$ cat src/rtl/lut_arb_pkg.sv
// Shared constants and the round-robin pick function for the LUT arbiter.
// Used by lut_arbiter and rr_picker.
package lut_arb_pkg;

  localparam int LUT_RD_LATENCY = 1;
  localparam int MAX_REQ        = 8;
  localparam int MAX_PTR_W      = 3;

  function automatic int ptr_width(input int n);
    return (n <= 2) ? 1 : $clog2(n);
  endfunction

  // Scan ptr, ptr+1, ... modulo n; the first valid requester wins.
  function automatic logic [MAX_REQ-1:0] rr_pick(input logic [MAX_REQ-1:0] valid,
                                                 input logic [MAX_PTR_W-1:0] ptr,
                                                 input int n);
    logic [MAX_REQ-1:0]   grant;
    logic                 found;
    logic [MAX_PTR_W-1:0] idx;
    grant = '0;
    found = 1'b0;
    for (int k = 0; k < MAX_REQ; k++) begin
      idx = MAX_PTR_W'((int'(ptr) + k) % n);
      if (k < n && !found && valid[idx]) begin
        grant[idx] = 1'b1;
        found      = 1'b1;
      end
    end
    return grant;
  endfunction

endpackage

$ cat src/rtl/rr_picker.sv
// Combinational round-robin priority picker: valid vector and pointer in,
// one-hot grant out (all-zero when nothing is valid).
module rr_picker
  import lut_arb_pkg::*;
#(
  parameter int N_REQ = 2,
  parameter int PTR_W = 1
) (
  input  logic [N_REQ-1:0] i_valid,
  input  logic [PTR_W-1:0] i_ptr,
  output logic [N_REQ-1:0] o_grant
);

  logic [MAX_REQ-1:0] w_grant_full;

  assign w_grant_full = rr_pick(MAX_REQ'(i_valid), MAX_PTR_W'(i_ptr), N_REQ);
  assign o_grant      = w_grant_full[N_REQ-1:0];

  generate
    if (N_REQ < MAX_REQ) begin : g_hi
      logic w_unused_hi;
      assign w_unused_hi = |w_grant_full[MAX_REQ-1:N_REQ];
    end
  endgenerate

endmodule

$ cat src/rtl/lut_arbiter.sv
// Round-robin sharing of one synchronous-read lookup ROM among N_REQ requesters.
// Optional macro LUT_ARB_RSP_REG_EN adds a registered response stage (latency 2).
module lut_arbiter
  import lut_arb_pkg::*;
#(
  parameter int N_REQ       = 2,
  parameter int ADDR_LENGTH = 8,
  parameter int WORD_LENGTH = 16
) (
  input  logic                         clk_in,
  input  logic                         rst_in,
  input  logic [N_REQ-1:0]             req_valid_in,
  input  logic [N_REQ*ADDR_LENGTH-1:0] req_addr_in,
  output logic [N_REQ-1:0]             req_ready_out,
  output logic [N_REQ-1:0]             rsp_valid_out,
  output logic [WORD_LENGTH-1:0]       rsp_data_out,
  output logic                         lut_ena_out,
  output logic [ADDR_LENGTH-1:0]       lut_addr_out,
  input  logic [WORD_LENGTH-1:0]       lut_data_in
);

  localparam int PTR_W = ptr_width(N_REQ);

  logic [PTR_W-1:0]       r_rr_ptr;
  logic [PTR_W-1:0]       w_rr_ptr_next;
  logic [N_REQ-1:0]       w_pick;
  logic [N_REQ-1:0]       w_grant;
  logic [N_REQ-1:0]       w_rsp_sel;
  logic [ADDR_LENGTH-1:0] w_addr;
  logic [N_REQ-1:0]       r_rsp_pipe [LUT_RD_LATENCY];

  rr_picker #(
    .N_REQ (N_REQ),
    .PTR_W (PTR_W)
  ) u_picker (
    .i_valid (req_valid_in),
    .i_ptr   (r_rr_ptr),
    .o_grant (w_pick)
  );

  // Nothing is granted or issued to the ROM while reset is held.
  assign w_grant       = rst_in ? '0 : w_pick;
  assign req_ready_out = w_grant;
  assign lut_ena_out   = ~rst_in & (|req_valid_in);
  assign lut_addr_out  = w_addr;

  always_comb begin
    w_addr = '0;
    for (int i = 0; i < N_REQ; i++) begin
      w_addr = w_addr | ({ADDR_LENGTH{w_grant[i]}} & req_addr_in[i*ADDR_LENGTH +: ADDR_LENGTH]);
    end
  end

  always_comb begin
    w_rr_ptr_next = r_rr_ptr;
    for (int i = 0; i < N_REQ; i++) begin
      if (w_grant[i]) begin
        w_rr_ptr_next = (i == N_REQ - 1) ? '0 : PTR_W'(i + 1);
      end
    end
  end

  // Grant tag follows the ROM read pipeline so each word reaches its requester.
  always_ff @(posedge clk_in) begin
    if (rst_in) begin
      r_rr_ptr <= '0;
      for (int k = 0; k < LUT_RD_LATENCY; k++) begin
        r_rsp_pipe[k] <= '0;
      end
    end else begin
      r_rr_ptr      <= w_rr_ptr_next;
      r_rsp_pipe[0] <= w_grant;
      for (int k = 1; k < LUT_RD_LATENCY; k++) begin
        r_rsp_pipe[k] <= r_rsp_pipe[k-1];
      end
    end
  end

  assign w_rsp_sel = r_rsp_pipe[LUT_RD_LATENCY-1];

`ifdef LUT_ARB_RSP_REG_EN
  logic [N_REQ-1:0]       r_rsp_valid;
  logic [WORD_LENGTH-1:0] r_rsp_data;

  always_ff @(posedge clk_in) begin
    if (rst_in) begin
      r_rsp_valid <= '0;
      r_rsp_data  <= '0;
    end else begin
      r_rsp_valid <= w_rsp_sel;
      r_rsp_data  <= lut_data_in;
    end
  end

  assign rsp_valid_out = rst_in ? '0 : r_rsp_valid;
  assign rsp_data_out  = rst_in ? '0 : r_rsp_data;
`else
  // Gating with reset drops a response whose request was accepted just before reset.
  assign rsp_valid_out = rst_in ? '0 : w_rsp_sel;
  assign rsp_data_out  = lut_data_in;
`endif

endmodule

$ cat config.mk
export PLATFORM = asap7
export DESIGN_NAME = lut_arbiter
export DESIGN_NICKNAME = d
export VERILOG_FILES = /design/src/rtl/lut_arb_pkg.sv /design/src/rtl/rr_picker.sv /design/src/rtl/lut_arbiter.sv
export SDC_FILE = /design/constraint.sdc
export NUM_CORES = 1
export LEC_CHECK = 0
export ABC_CLOCK_PERIOD_IN_PS = 310
export BUFFER_PORTS_ARGS = -buffer_cell BUFx4_ASAP7_75t_R
export CAP_MARGIN = 30
export CORE_MARGIN = 1
export CORE_UTILIZATION = 35
export CORNER = BC
export CTS_BUF_LIST = BUFx16f_ASAP7_75t_R
export DETAILED_ROUTE_END_ITERATION = 6
export GPL_ROUTABILITY_DRIVEN = 0
export PLACE_DENSITY_LB_ADDON = 0.2
export SYNTH_ARGS = -nofsm -noshare
export SYNTH_HDL_FRONTEND = slang
export SYNTH_SLANG_ARGS = --single-unit
export TNS_END_PERCENT = 20
$ cat constraint.sdc
# times in ps, capacitances in fF
create_clock -name clk_in -period 310 [get_ports clk_in]
set_clock_uncertainty 20 [all_clocks]
set_input_delay 62 -clock clk_in [delete_from_list [all_inputs] [get_ports clk_in]]
set_output_delay 62 -clock clk_in [all_outputs]
set_load 1 [all_outputs]
Word level (Yosys, flattened, before mapping)

Memory sizes are Yosys's and may differ from the RTL's.
Index checks and enable logic that the tools add are counted.

Register bits: 1
Memory bits (writable): 2
Input bits: 36
Output and inout bits: 29
Logic and storage cells: 39
Memories: 1

Memories:

| memory     | words | width | read ports | clocked after Yosys merged registers in | wr ports | line              | source |
|---|---|---|---|---|---|---|---|
| r_rsp_pipe | 1     | 2     | 1          | 0                                       | 1        | lut_arbiter.sv:30 | `logic [N_REQ-1:0] r_rsp_pipe [LUT_RD_LATENCY];` |

$add $sub $neg: 1
$lt $le $gt $ge: 4
Multiplexer cells: 18
Bitwise logic cells: 7
Reductions and logical operators: 7

Operator list:

| cell                  | count |
|---|---|
| $and A8 B8 Y8         | 2 |
| $mux W1               | 10 |
| $mux W2               | 5 |
| $or A8 B8 Y8          | 1 |
| $reduce_or A2 Y1      | 3 |
| $lt A1 B4 Y1 const B  | 1 |
| $lt A3 B4 Y1 const B  | 1 |
| $ge A3 B1 Y1 const B  | 1 |
| $logic_and A1 B1 Y1   | 3 |
| $bmux W1 S2           | 1 |
| $demux W1 S2          | 1 |
| $or A2 B2 Y2          | 1 |
| $add A1 B1 Y1 const B | 1 |
| $and A1 B1 Y1         | 1 |
| $and A1 B1 Y1 const A | 1 |
| $demux W1 S1          | 1 |
| $ge A1 B1 Y1 const B  | 1 |
| $logic_not A1 Y1      | 1 |
| $not A1 Y1            | 1 |

Longest topological paths before layout

Gate-level depths: netlist of the first run.

Depth after elaboration: 11
Mapped depth: 4

By module

From an unflattened synthesis of the first run, not the netlist that was laid out.

Cells, all modules: 52
Area, all modules: 5.890 µm²

By module, submodules not included:

| module      | instances | cells an instance | area an instance (µm²) | seq. area each (µm²) |
|---|---|---|---|---|
| lut_arbiter | 1         | 49                | 5.613                  | 0.875 |
| rr_picker   | 1         | 3                 | 0.277                  | 0.000 |

Least setup slack after synthesis of the first run

Ideal clock, no wire load.

Path type: input port to output port
Start: input port req_valid_in[1]
End: output port lut_addr_out[0]
Data arrival time: 117.9 ps
Slack: 110.1 ps
Stages on the path: 4
Buffers on the path: 1
Cells stage by stage: INVx2 -> BUFx6f -> OA211x2 -> OA21x2

Longest elaborated chain between the ends: 9
Elaborated cells on any way between the ends: 14
Classes of those cells: 8 x mux; 4 x bitwise; 2 x reduce/logical

RTL lines:

| what                                        | line              | source |
|---|---|---|
| from (decl)                                 | lut_arbiter.sv:12 | `input logic [N_REQ-1:0] req_valid_in,` |
| $mux W1 (implied by the code) (2 in series) | lut_arb_pkg.sv:24 | `if (k < n && !found && valid[idx]) begin` |
| $mux W1                                     | lut_arb_pkg.sv:24 |  |
| $logic_not A1 Y1                            | lut_arb_pkg.sv:24 |  |
| $logic_and A1 B1 Y1                         | lut_arb_pkg.sv:24 |  |
| $mux W2 (*)                                 | lut_arb_pkg.sv:24 |  |
| $mux W2 (*)                                 | lut_arbiter.sv:42 | `assign w_grant = rst_in ? '0 : w_pick;` |
| $and A8 B8 Y8                               | lut_arbiter.sv:50 | `w_addr = w_addr \| ({ADDR_LENGTH{w_grant[i]}} & req_addr_in[i*ADDR_LENGTH +: ADDR_LENGTH]);` |
| $or A8 B8 Y8 (*)                            | lut_arbiter.sv:50 |  |
| to (decl)                                   | lut_arbiter.sv:18 | `output logic [ADDR_LENGTH-1:0] lut_addr_out,` |

Mark *: on every way between the ends. The rest lies on a longest branch, timed or not. The select of a mux whose other input is x is not followed.

Worst setup path after layout of the first run

Start: register r_rr_ptr
End: output port lut_addr_out[4]

Longest elaborated chain between the ends: 11
Elaborated cells on any way between the ends: 26
Classes of those cells: 1 x add/sub; 4 x order compare; 12 x mux; 5 x bitwise; 4 x reduce/logical

RTL lines:

| what                                                                      | line              | source |
|---|---|---|
| from (decl)                                                               | lut_arbiter.sv:24 | `logic [PTR_W-1:0] r_rr_ptr;` |
| from (signal assigned)                                                    | lut_arbiter.sv:71 | `r_rr_ptr <= w_rr_ptr_next;` |
| $add A1 B1 Y1                                                             | lut_arb_pkg.sv:23 | `idx = MAX_PTR_W'((int'(ptr) + k) % n);` |
| $and A1 B1 Y1 (no source line)                                            | --                |  |
| $lt A3 B4 Y1 (implied by the code) / $ge A3 B1 Y1 (equally long branches) | lut_arb_pkg.sv:25 | `grant[idx] = 1'b1;` |
| $logic_and A1 B1 Y1 (implied by the code)                                 | lut_arb_pkg.sv:25 |  |
| $mux W1 (implied by the code)                                             | lut_arb_pkg.sv:25 |  |
| $demux W1 S2                                                              | lut_arb_pkg.sv:25 |  |
| $or A2 B2 Y2 (no source line)                                             | --                |  |
| $mux W2 (*)                                                               | lut_arb_pkg.sv:24 |  |
| $mux W2 (*)                                                               | lut_arbiter.sv:42 |  |
| $and A8 B8 Y8                                                             | lut_arbiter.sv:50 |  |
| $or A8 B8 Y8 (*)                                                          | lut_arbiter.sv:50 |  |

Marked as above.

==> impl_metrics.env, run 1 <==
export IMPL_cts_setup_buffers=0
export IMPL_ys_types=11
export IMPL_synth_common_cells="BUFx2, OA21x2, AND3x1, OA211x2, DFFHQNx1"
export IMPL_grt_overflow=0
export IMPL_cts_made_buffers=3
export IMPL_synth_area_per_cell_um2=0.102
export IMPL_port_buffers=32
export IMPL_yosysSeqAreaShare_pct=14.1
export IMPL_start_util_pct=37.0
export IMPL_syn_inst=61
export IMPL_wl_m2_um=45
export IMPL_finalCriticalPeriod_ps=259
export IMPL_num_vias=598
export IMPL_place_ws_ps=65.8
export IMPL_htree_num_levels=1
export IMPL_maxSlewHeadroom_pct=77.5
export IMPL_worst_ep_arrival_time_ps=177
export IMPL_track_usage_pct=5.41
export IMPL_yosys_warnings=1
export IMPL_clk_latency_ps=26
export IMPL_post_synth_top_area_fraction_pct=19.9
export IMPL_critPathCaptureType="primary output"
export IMPL_m3_wirelength_um=57
export IMPL_place_detailed_hpwl_um=125
export IMPL_maxCapViolations=0
export IMPL_drt_iter0_drc=18
export IMPL_yosysTopAreaCell="BUFx2"
export IMPL_synth_area_leaders="BUFx2, OA211x2, OA21x2, AND3x1, DFFHQNx1"
export IMPL_setup_violations=0
export IMPL_ys_ff_latch=3
export IMPL_yosysMostFrequentCell="BUFx2"
export IMPL_ctsHoldBuffers=0
export IMPL_drc=0
export IMPL_io_pins=65
export IMPL_multiInputGateArea_um2=3.48
export IMPL_regArea_um2=0.875
export IMPL_crit_type="reg2out"
export IMPL_required_ps=228
export IMPL_fill_cells=107
export IMPL_hold_path_class="in2reg"
export IMPL_rsz0062_at_grt="false"
export IMPL_synth_flop_cell="DFFHQNx1"
export IMPL_worst_slack_ps=51.2
export IMPL_maxSlewViolCount=0
export IMPL_status="finished, final reports clean"
export IMPL_row_count=15
export IMPL_startpoint_type="flop"
export IMPL_pwr_density_cell_nw_per_um2=15800
export IMPL_syn_area_um2=6.23
export IMPL_cp_slowest_cell="DFFHQNx1"
export IMPL_die_w_um=6.22
export IMPL_diodes=0
export IMPL_path_cells="NAND2x2 -> AND3x1 -> OA21x2 -> BUFx4"
export IMPL_tns_ps=0
export IMPL_wl_um=158
export IMPL_grt_pass1_wl_um=253
export IMPL_synthArstFlopShare_pct=0
export IMPL_max_freq_mhz=3860
export IMPL_finalCritPeriodShare_pct=83.5
export IMPL_area_delta_synth_final_pct=55.3
export IMPL_vdd_drop_max_uv=6780
export IMPL_nets=113
export IMPL_fp_dieH_um=6.22
export IMPL_clock_sink_count=3
export IMPL_first_pass_iters=3
export IMPL_slowest_delay_ps=60
export IMPL_synth_nets=97
export IMPL_wl_m4_um=34
export IMPL_cts_resized=0
export IMPL_clock_tree_buffer_depth=2
export IMPL_grt_max_degree=15
export IMPL_wl_per_cell_um=1.49
export IMPL_cts_tree="built"
export IMPL_ant_nets=0
export IMPL_crit_path_max_fanout=13
export IMPL_tightest_slew_ps=71.9
export IMPL_hold_viol_final=0
export IMPL_clkTransAtPathRegs_ps=5
export IMPL_root_buffer="BUFx16f"
export IMPL_core_um2=16.8
export IMPL_leakagePower_nw=6.50
export IMPL_drive_above_1_share_pct=77.6
export IMPL_dieArea_um2=38.7
export IMPL_first_global_vias=589
export IMPL_via_per_inst=5.64
registers in the layout, indices dropped and copies added (netlist names):
signal      cells
r_rr_ptr        1
r_rsp_pipe      2
worst max-delay path: cells and delay by family (launching register included):
kind                   cells  cell delay (ps)
DFF                        1               60
and+or+nand+nor            2               55
buffers and inverters      1               17
AOI/OAI and AO/OA          1               16
cell usage in the layout, fill, tap and decap left out, drive strengths merged:
cell type / netlist / routed
AND3: 10 / 10
BUF: 21 / 35
DFFHQN: 3 / 3
INV: 3 / 4
NAND2: 1 / 1
NOR2: 2 / 2
OA21: 11 / 11
OA211: 10 / 10
per-stage QoR:
stage / util [%] / power [mW] / instance area (µm²) / hold slack, ps / cells
3_5_place_dp: 51.4 / 0.0492 / 8.66 / 50.9 / 102
6_report: 57.4 / 0.152 / 9.67 / 41.5 / 106
4_1_cts: 57.4 / 0.153 / 9.67 / 40.4 / 106
3_3_place_gp: 51.4 / 0.0491 / 8.66 / 51.2 / 102
2_1_floorplan: - / 0.0397 / 6.23 / 38.8 / 61
5_1_grt: 57.4 / 0.156 / 9.67 / 40.7 / 106
per-layer routing:
metal / global-route usage, % / vias to the layer above / share of wire, %
M1: - / 229 / -
M2: 9.16 / 278 / 28
M3: 7.52 / 50 / 36
M4: 5.91 / 35 / 22
M5: 4.75 / 6 / 13
M6: 0.549 / 0 / 0
M7: 0 / - / 0
cell families (layout without fill, tap and decap cells):
kind of cell	count (synthesis)	count (layout)	share of synthesized area [%]
buffers and inverters	24	39	30.0
AOI/OAI and AO/OA	21	21	36.8
and+or+nand+nor	13	13	19.2
DFF	3	3	14.1
where the power goes:
group          switching [mW]  internal (mW)
registers             0.00171         0.0158
clock network          0.0152         0.0884
logic                  0.0101         0.0213
layout make-up:
type | instances | share of cell area, %
clock buffer | 3 | 9.95
clock inverter | 1 | 0.452
inverter | 3 | 1.66
multi-input combinational | 34 | 36.0
sequential | 3 | 9.05
tap | 30 | 9.05
timing repair buffer | 32 | 33.8
worst paths after layout:
path	from	end	slack, ps	cells after the start
hold reg to reg	r_rr_ptr$_SDFFE_PP0P_	r_rr_ptr$_SDFFE_PP0P_	51	1
setup / recovery	r_rr_ptr$_SDFFE_PP0P_	lut_addr_out[4]	51	4
setup reg to reg	r_rr_ptr$_SDFFE_PP0P_	r_rsp_pipe[0][1]$_SDFF_PP0_	161	2
hold / removal	req_valid_in[1]	r_rsp_pipe[0][1]$_SDFF_PP0_	41	2
Note: power is estimated with default switching activity, not from simulation.
==> inputs of run 2 (changes only) <==
- ABC_CLOCK_PERIOD_IN_PS: 310 -> 230
- CORE_UTILIZATION: 35 -> 29
- clock period: 310 -> 230 ps (I/O delays scaled with it)
==> impl_metrics.env, run 2 (synthesis results as in run 1) <==
export IMPL_r2r_cells=4
export IMPL_cts_made_buffers=3
export IMPL_timing_rr_end="r_rr_ptr$_SDFFE_PP0P_"
export IMPL_maxCapViolations=0
export IMPL_grt_overflow=0
export IMPL_grt_pass1_wl_um=265
export IMPL_clkTransAtPathRegs_ps=5
export IMPL_maxSlewHeadroom_pct=89.2
export IMPL_r2r_start="r_rr_ptr$_SDFFE_PP0P_"
export IMPL_top_register="r_rsp_pipe"
export IMPL_setup_violations=0
export IMPL_ant_nets=0
export IMPL_finalCritPeriodShare_pct=98.0
export IMPL_hold_viol_final=0
export IMPL_track_usage_pct=4.90
export IMPL_max_freq_mhz=4440
export IMPL_nets=114
export IMPL_clock_sink_count=3
export IMPL_grtUsagem4_pct=5.39
export IMPL_num_vias=578
export IMPL_startpoint="r_rr_ptr$_SDFFE_PP0P_"
export IMPL_crit_path_max_fanout=8
export IMPL_diodes=0
export IMPL_status="finished, final reports clean"
export IMPL_ctsHoldBuffers=0
export IMPL_tns_ps=0
export IMPL_drt_iter0_drc=8
export IMPL_m3_usage_pct=6.06
export IMPL_port_buffers=32
export IMPL_hold_path_class="in2reg"
export IMPL_die_w_um=6.63
export IMPL_start_util_pct=31.4
export IMPL_cts_tree="built"
export IMPL_row_count=16
export IMPL_path_cells="BUFx3 -> OA211x2 -> OA21x2 -> BUFx4"
export IMPL_drive_above_1_share_pct=79.2
export IMPL_slowest_delay_ps=53
export IMPL_finalCriticalPeriod_ps=225
export IMPL_hold_depth=2
export IMPL_busiest_layer="M2"
export IMPL_clock_tree_buffer_depth=2
export IMPL_dieArea_um2=44.0
export IMPL_root_buffer="BUFx16f"
export IMPL_reg_largest_list="r_rsp_pipe x2, r_rr_ptr x1"
export IMPL_pwr_density_cell_nw_per_um2=21100
export IMPL_maxSlewViolCount=0
export IMPL_first_global_vias=603
export IMPL_wl_um=165
export IMPL_htree_num_levels=1
export IMPL_wl_m4_um=36
export IMPL_io_pins=65
export IMPL_rsz0062_at_grt="false"
export IMPL_via_per_inst=5.30
export IMPL_cp_slowest_cell="DFFHQNx2"
export IMPL_final_common_cell="BUFx4"
export IMPL_grt_max_degree=15
export IMPL_area_delta_synth_final_pct=57.8
export IMPL_reg2reg_setup_slack_ps=89
export IMPL_crit_type="reg2out"
export IMPL_worst_ep_arrival_time_ps=159
export IMPL_cp_num_buf_inv=2
export IMPL_fp_dieH_um=6.63
export IMPL_clk_latency_ps=26
export IMPL_drc=0
export IMPL_place_detailed_hpwl_um=132
export IMPL_first_pass_iters=4
export IMPL_wl_m2_um=58
export IMPL_tightest_slew_ps=34.7
export IMPL_startpoint_type="flop"
export IMPL_p_total_uw=207
export IMPL_required_ps=164
export IMPL_vdd_drop_max_uv=15300
export IMPL_largest_reg_flops=2
export IMPL_leakagePower_nw=6.63
export IMPL_min_to="r_rsp_pipe[0][1]$_SDFF_PP0_"
export IMPL_critPathCaptureType="primary output"
export IMPL_m3_wirelength_um=52
export IMPL_core_um2=19.8
export IMPL_worst_path_dominant_cell_family="flip-flops"
export IMPL_wl_per_cell_um=1.51
export IMPL_use_m2_pct=9.76
export IMPL_final_cell_mix="BUFx4, OA21x2, OA211x2, AND3x1, BUFx16f"
export IMPL_min_from="req_valid_in[1]"
[run 2: cell types whose count changed in the layout (fill, tap and decap cells not counted), sizes merged]
cell,change
BUF,+1
[run 2: timing repair]
action / CTS / global route
setup endpoints to repair: 0 / 8
gates resized for setup: 0 / 1
setup buffers: 0 / 0
[run 2: metrics by stage]
step	instances	hold slack (ps)	utilization (%)	instance area (µm²)	worst slack, ps
6_report	109	24.6	49.6	9.83	4.53
5_1_grt	109	25.8	49.6	9.83	1.22
4_1_cts	109	24.1	49.5	9.81	0.618
3_5_place_dp	105	51.5	44.4	8.81	17.6
3_3_place_gp	105	51.5	44.4	8.81	18.2
2_1_floorplan	61	31.2	-	6.23	57.5
[run 2: worst register-to-register path: stages (launching register included)]
cell and delay (ps):
DFFHQNx2 53, BUFx3 24, INVx1 7, OA21x2 15, OA21x2 15
[run 2: layout make-up]
cell class                 count  area [µm²]
clock inverter                 1      0.0437
inverter                       3       0.160
fill                         121        10.0
tap                           32       0.933
multi-input combinational     34        3.48
timing repair buffer          33        3.35
clock buffer                   3       0.962
sequential                     3       0.889
[run 2: how the worst max path moves through the flow]
| stage | slack (ps) | depth (start not counted) | end |
|---|---|---|---|
| 5_1_grt | 1 | 4 | lut_addr_out[0] |
| 2_1_floorplan | 58 | 3 | lut_addr_out[0] |
| 3_5_place_dp | 18 | 5 | lut_addr_out[7] |
| 3_3_place_gp | 18 | 5 | lut_addr_out[4] |
| 6_report | 5 | 4 | lut_addr_out[4] |
| 4_1_cts | 0.6 | 4 | lut_addr_out[0] |
[run 2: report_power, final]
group          switching [mW]  internal, mW  leakage [nW]
clock                  0.0212         0.119         0.995
combinational          0.0143        0.0292          5.12
sequential            0.00173        0.0214         0.520
total                  0.0372         0.170          6.63
[run 2: per-layer routing]
metal / vias up / share of wire (%)
M1: 231 / -
M3: 47 / 32
M5: 4 / 9.7
M7: - / 0
M4: 39 / 22
M6: 0 / 0
M2: 257 / 35
